File: src/rtl/mult_hilo_seq.sv
// mult_hilo_seq
//
// Sequential multiply unit that produces the full 2*WIDTH-bit product
// for mult (signed) and multu (unsigned). The result goes into the
// architectural HI/LO registers. It uses an iterative shift-add datapath
// that handles one multiplier bit per cycle.
//
// Ports:
//   clk        system clock, all state updates on the rising edge
//   reset      synchronous, active-high reset
//   start      begin a multiply (sampled only in IDLE)
//   is_signed  1 = two's-complement operands, 0 = unsigned (latched with start)
//   a, b       multiplicand / multiplier (latched with start)
//   mthi/mtlo  write hi_wdata/lo_wdata into HI/LO (honoured only in IDLE)
//   hi_wdata   data for mthi
//   lo_wdata   data for mtlo
//   busy       high whenever the unit is not IDLE
//   done       one-cycle pulse in the cycle HI/LO take a new product
//   hi, lo     architectural HI/LO registers

module mult_hilo_seq #(
    parameter int WIDTH = 32
) (
    input  logic             clk,
    input  logic             reset,
    input  logic             start,
    input  logic             is_signed,
    input  logic [WIDTH-1:0] a,
    input  logic [WIDTH-1:0] b,
    input  logic             mthi,
    input  logic             mtlo,
    input  logic [WIDTH-1:0] hi_wdata,
    input  logic [WIDTH-1:0] lo_wdata,
    output logic             busy,
    output logic             done,
    output logic [WIDTH-1:0] hi,
    output logic [WIDTH-1:0] lo
);

    localparam int CW = (WIDTH > 1) ? $clog2(WIDTH) : 1;

    typedef enum logic [1:0] {
        IDLE,
        BUSY,
        FINISH
    } state_t;

    state_t             state;
    state_t             state_next;

    logic [WIDTH-1:0]   mcand;
    logic [WIDTH-1:0]   mplier;
    logic               neg;
    logic [CW-1:0]      count;
    logic [2*WIDTH-1:0] acc;

    logic [WIDTH-1:0]   a_mag;
    logic [WIDTH-1:0]   b_mag;
    logic [WIDTH:0]     sum;
    logic [2*WIDTH-1:0] product;

    // State register.
    always_ff @(posedge clk) begin
        if (reset) begin
            state <= IDLE;
        end else begin
            state <= state_next;
        end
    end

    // Next-state logic and status outputs. FINISH counts as busy so the
    // control unit keeps stalling until HI/LO actually hold the product.
    always_comb begin
        state_next = state;
        busy       = 1'b0;
        done       = 1'b0;
        case (state)
            IDLE: begin
                if (start) begin
                    state_next = BUSY;
                end
            end
            BUSY: begin
                busy = 1'b1;
                if (count == CW'(WIDTH - 1)) begin
                    state_next = FINISH;
                end
            end
            FINISH: begin
                busy       = 1'b1;
                done       = 1'b1;
                state_next = IDLE;
            end
            default: begin
                state_next = IDLE;
            end
        endcase
    end

    // The multiplication runs on magnitudes and the sign is applied at
    // the end. Negating the most negative value wraps back to itself.
    // Read as unsigned, that is the correct magnitude.
    // The adder keeps its carry-out bit. That bit is shifted into the top
    // of the accumulator, so unsigned operands at full range cannot
    // overflow.
    always_comb begin
        a_mag   = (is_signed && a[WIDTH-1]) ? -a : a;
        b_mag   = (is_signed && b[WIDTH-1]) ? -b : b;
        sum     = {1'b0, acc[2*WIDTH-1:WIDTH]} + {1'b0, (mplier[0] ? mcand : '0)};
        product = neg ? -acc : acc;
    end

    // Datapath and HI/LO registers. mthi/mtlo are accepted only in IDLE.
    // When they arrive together with start, the write lands now and the
    // product overwrites it later at FINISH.
    always_ff @(posedge clk) begin
        if (reset) begin
            mcand  <= '0;
            mplier <= '0;
            neg    <= 1'b0;
            count  <= '0;
            acc    <= '0;
            hi     <= '0;
            lo     <= '0;
        end else begin
            case (state)
                IDLE: begin
                    if (start) begin
                        mcand  <= a_mag;
                        mplier <= b_mag;
                        neg    <= is_signed & (a[WIDTH-1] ^ b[WIDTH-1]);
                        acc    <= '0;
                        count  <= '0;
                    end
                    if (mthi) begin
                        hi <= hi_wdata;
                    end
                    if (mtlo) begin
                        lo <= lo_wdata;
                    end
                end
                BUSY: begin
                    acc    <= {sum, acc[WIDTH-1:1]};
                    mplier <= mplier >> 1;
                    count  <= count + CW'(1);
                end
                FINISH: begin
                    hi <= product[2*WIDTH-1:WIDTH];
                    lo <= product[WIDTH-1:0];
                end
                default: begin
                end
            endcase
        end
    end

endmodule

File: config.mk
export PLATFORM = ihp-sg13g2
export DESIGN_NAME = mult_hilo_seq
export DESIGN_NICKNAME = d
export VERILOG_FILES = /design/src/rtl/mult_hilo_seq.sv
export SDC_FILE = /design/constraint.sdc
export NUM_CORES = 1
export LEC_CHECK = 0
export BUFFER_PORTS_ARGS = -buffer_cell sg13g2_buf_2
export CAP_MARGIN = 10
export CORE_MARGIN = 20
export CORE_UTILIZATION = 61
export CTS_BUF_LIST = sg13g2_buf_8
export CTS_CLUSTER_SIZE = 8
export DETAILED_ROUTE_END_ITERATION = 8
export PLACE_DENSITY = 0.89
export SLEW_MARGIN = 20
export SYNTH_ARGS = -nofsm -noshare
export SYNTH_HDL_FRONTEND = slang
export SYNTH_SLANG_ARGS = --single-unit
File: constraint.sdc
create_clock -name clk -period 2.8 [get_ports clk]
set_clock_uncertainty 0.15 [all_clocks]
set_input_delay 0.28 -clock clk [delete_from_list [all_inputs] [get_ports clk]]
set_output_delay 0.28 -clock clk [all_outputs]
set_load 0.05 [all_outputs]
==> results by group <==
Logic synthesis
  – Post-Syn Area: 26000 sq um
  – Post-synth cell types: 32
  – Syn_area_per_cell: 13.4 sq um
  – Synth warn: 1
  – Ys flop type: dfrbpq_1
  – Seq/Total Area, Yosys: 0.377
  – Post-Synthesis Cells: 1939
  – Register bit total from synthesis: 200

Clock network
  – Clk Tree Root Cell: buf_8
  – CTS Sinks: 200
  – Worst-path clk slew: 0.03 ns
  – H-tree depth: 5
  – Number of buffers created by CTS: 49
  – Clock latency on the worst-skew pair: 0.31 ns
  – TritonCTS clock tree: built
  – Clock tree buffer depth: 3
  – Post-CTS Hold Fix Bufs: 0

Timing
  – WHS: 0.0169 ns
  – Slew at the pin closest to its max-slew limit: 0.411 ns
  – Worst slew margin relative to its limit: 0.836
  – Crit share post-route: 0.936
  – Finish-stage setup viols: 0
  – Fin. max-slew vios: 0
  – Fmax: 0.381 GHz
  – Setup TNS: 0 ns
  – Max-fanout violation count: 1
  – Fin. Hold Viols: 0
  – Crit path time final: 2.62 ns

Floorplan
  – Initial core utilization: 0.631
  – IO Count: 200
  – Tapcells: 0
  – Site Rows: 53
  – Chip height: 247 microns
  – Total die area: 60800 sq um
  – Core area: 41300 sq um
  – Die X: 247 microns

Final layout
  – Fraction of layout cells with a size suffix above 1: 0.113
  – Antenna cells: 0
  – Most frequent cells in the layout: 247 x nor2_1, 205 x buf_2, 200 x nand2_1, 200 x dfrbpq_1, 200 x tiehi
  – Post-route cell area: 30000 sq um
  – Final #Nets: 2462
  – P&R area growth vs syn: 15.3%
  – Filler cells: 1911
  – Commonest non-fill, non-tap cell in the layout: nor2_1

Global routing
  – GR Util All Layers: 0.119
  – Congestion Overflow GR: 0
  – Vias in the first global route: 13800
  – First-pass GRT wire length: 88100 microns
  – Initial antenna violation count: 0
  – Largest net degree at the start of global routing: 17

Route
  – Starting DRT DRC Count: 978
  – Routed WL per cell: 24.0 microns
  – Drt via density: 5.97
  – Detailed Route WL: 56100 microns
  – First-pass DRT Iterations: 5
  – Detailed-route DRC error count: 0
  – DRT antenna net count: 0
  – DR vias: 13900

Place
  – Final GP Congestion: 0.544
  – IO buf count: 199
  – Area after DPL: 28800 sq um
  – HPWL after DPL: 45200 microns

Setup path
  – Arrival time of the worst setup path: 2.65 ns
  – Crit. End Element: register
  – Crit path kind: reg2reg
  – Data required, critical path: 2.83 ns
  – Critical path peak fanout: 7
  – Worst Setup Start Kind: register

Run status
  – Status: complete, but fails checks
  – Violated checks: fanout limit

Power and ir drop
  – Lkg Pwr: 874 nW
  – Worst VDD drop: 5.15 mV
  – Tot Pwr: 0.00725 W
  – Power per cell area: 242 nW/um^2

Job
  – Max-Cap Viols: 0

Worst hold path
  – Hold crit path type: in2reg
kinds of logic after synthesis:
kind of cell	Yosys count	share of synthesized area
flip-flops	200	0.377
XOR/XNOR	175	0.0976
buffers and inverters	345	0.0913
other	1	0.000279
AND/OR/NAND/NOR	724	0.231
AO/OA/AOI/OAI	443	0.168
multiplexers	51	0.0356
timing repair:
item / CTS / global route
setup buffers: 0 / 4
gates resized for setup: 0 / 2
setup endpoints to repair: 0 / 14
area by class of cell:
cell class              count  area [sq um]  share of cell area
multi-input cells        1393         13900               0.462
inverters                 105           572              0.0190
flip-flops and latches    200          9800               0.326
tie cells                 200          1450              0.0484
repair buffers            379          3140               0.105
clock inverters             8          43.5             0.00145
clock buffers              49          1160              0.0385
metrics by stage:
| stage | setup WS [ns] | util | instances |
|---|---|---|---|
| 6_report | 0.179 | 0.728 | 2334 |
| 4_1_cts | 0.0203 | 0.727 | 2330 |
| 3_5_place_dp | 0.0559 | 0.697 | 2273 |
| 3_3_place_gp | 0.177 | 0.697 | 2273 |
| 2_1_floorplan | 0.274 | - | 2138 |
| 5_1_grt | -0.0175 | 0.728 | 2334 |
synth_stat cells, types with 2 or more instances:
library cell	count	area share
dfrbpq_1	200	0.38
nor3_1	76	0.026
nand3_1	32	0.011
or2_1	27	0.0094
a221oi_1	22	0.012
nand3b_1	9	0.0044
buf_4	7	0.0039
nand4_1	11	0.0046
xnor2_1	111	0.062
or4_1	8	0.0045
mux2_1	51	0.036
nand2b_1	17	0.0059
and3_1	5	0.0024
buf_2	7	0.0024
and4_1	5	0.0028
buf_1	226	0.063
a21o_1	22	0.011
inv_1	105	0.022
a22oi_1	88	0.037
nor4_1	11	0.0046
o21ai_1	180	0.063
xor2_1	64	0.036
nor2b_1	27	0.0094
or3_1	7	0.0034
nor4_2	3	0.0025
nand2b_2	2	0.0011
a21oi_1	131	0.046
and2_1	36	0.013
nor2_1	247	0.069
nand2_1	200	0.056
layer usage:
metal   GRT usage  routed length, microns  vias to the layer above
Metal1          -                       -                     7140
Metal2      0.290                   27700                     6229
Metal3      0.192                   25000                      550
Metal4    0.00742                    3320                       12
Metal5          0                     146                        -
where the power goes:
| group | internal, W | switching [W] | total, W |
|---|---|---|---|
| logic | 0.000364 | 0.000607 | 0.000971 |
| registers | 0.00408 | 0.000105 | 0.00418 |
| clock network | 0.00129 | 0.000811 | 0.00210 |
| total | 0.00573 | 0.00152 | 0.00725 |
registers in the layout, summed over array words and instances (netlist names):
register,count
acc,64
mcand,32
mplier,32
hi,32
count,5
neg,1
state,2
lo,32
critical path: stages, from the launching register on:
cell and delay, ns:
dfrbpq_1 0.21, or4_1 0.29, nor4_2 0.21, nand4_1 0.20, nor4_2 0.20, nand3b_1 0.19, or3_2 0.27, nor4_2 0.20
nand2b_2 0.09, or4_1 0.19, o21ai_1 0.11, xor2_1 0.13, o21ai_1 0.06
worst paths after layout:
kind,startpoint,end,slack [ns],depth (start not counted)
worst min register to register,count[4]$_SDFFE_PP0P_,state[1]$_SDFFE_PP0P_,0.15,2
worst max-delay path,acc[1]$_SDFFE_PP0P_,hi[31]$_SDFFE_PP0P_,0.18,12
worst min-delay path,reset,mplier[24]$_SDFFE_PP0P_,0.02,2
worst max register to register,acc[1]$_SDFFE_PP0P_,hi[31]$_SDFFE_PP0P_,0.18,12
Power figures use the tool's default switching activity.
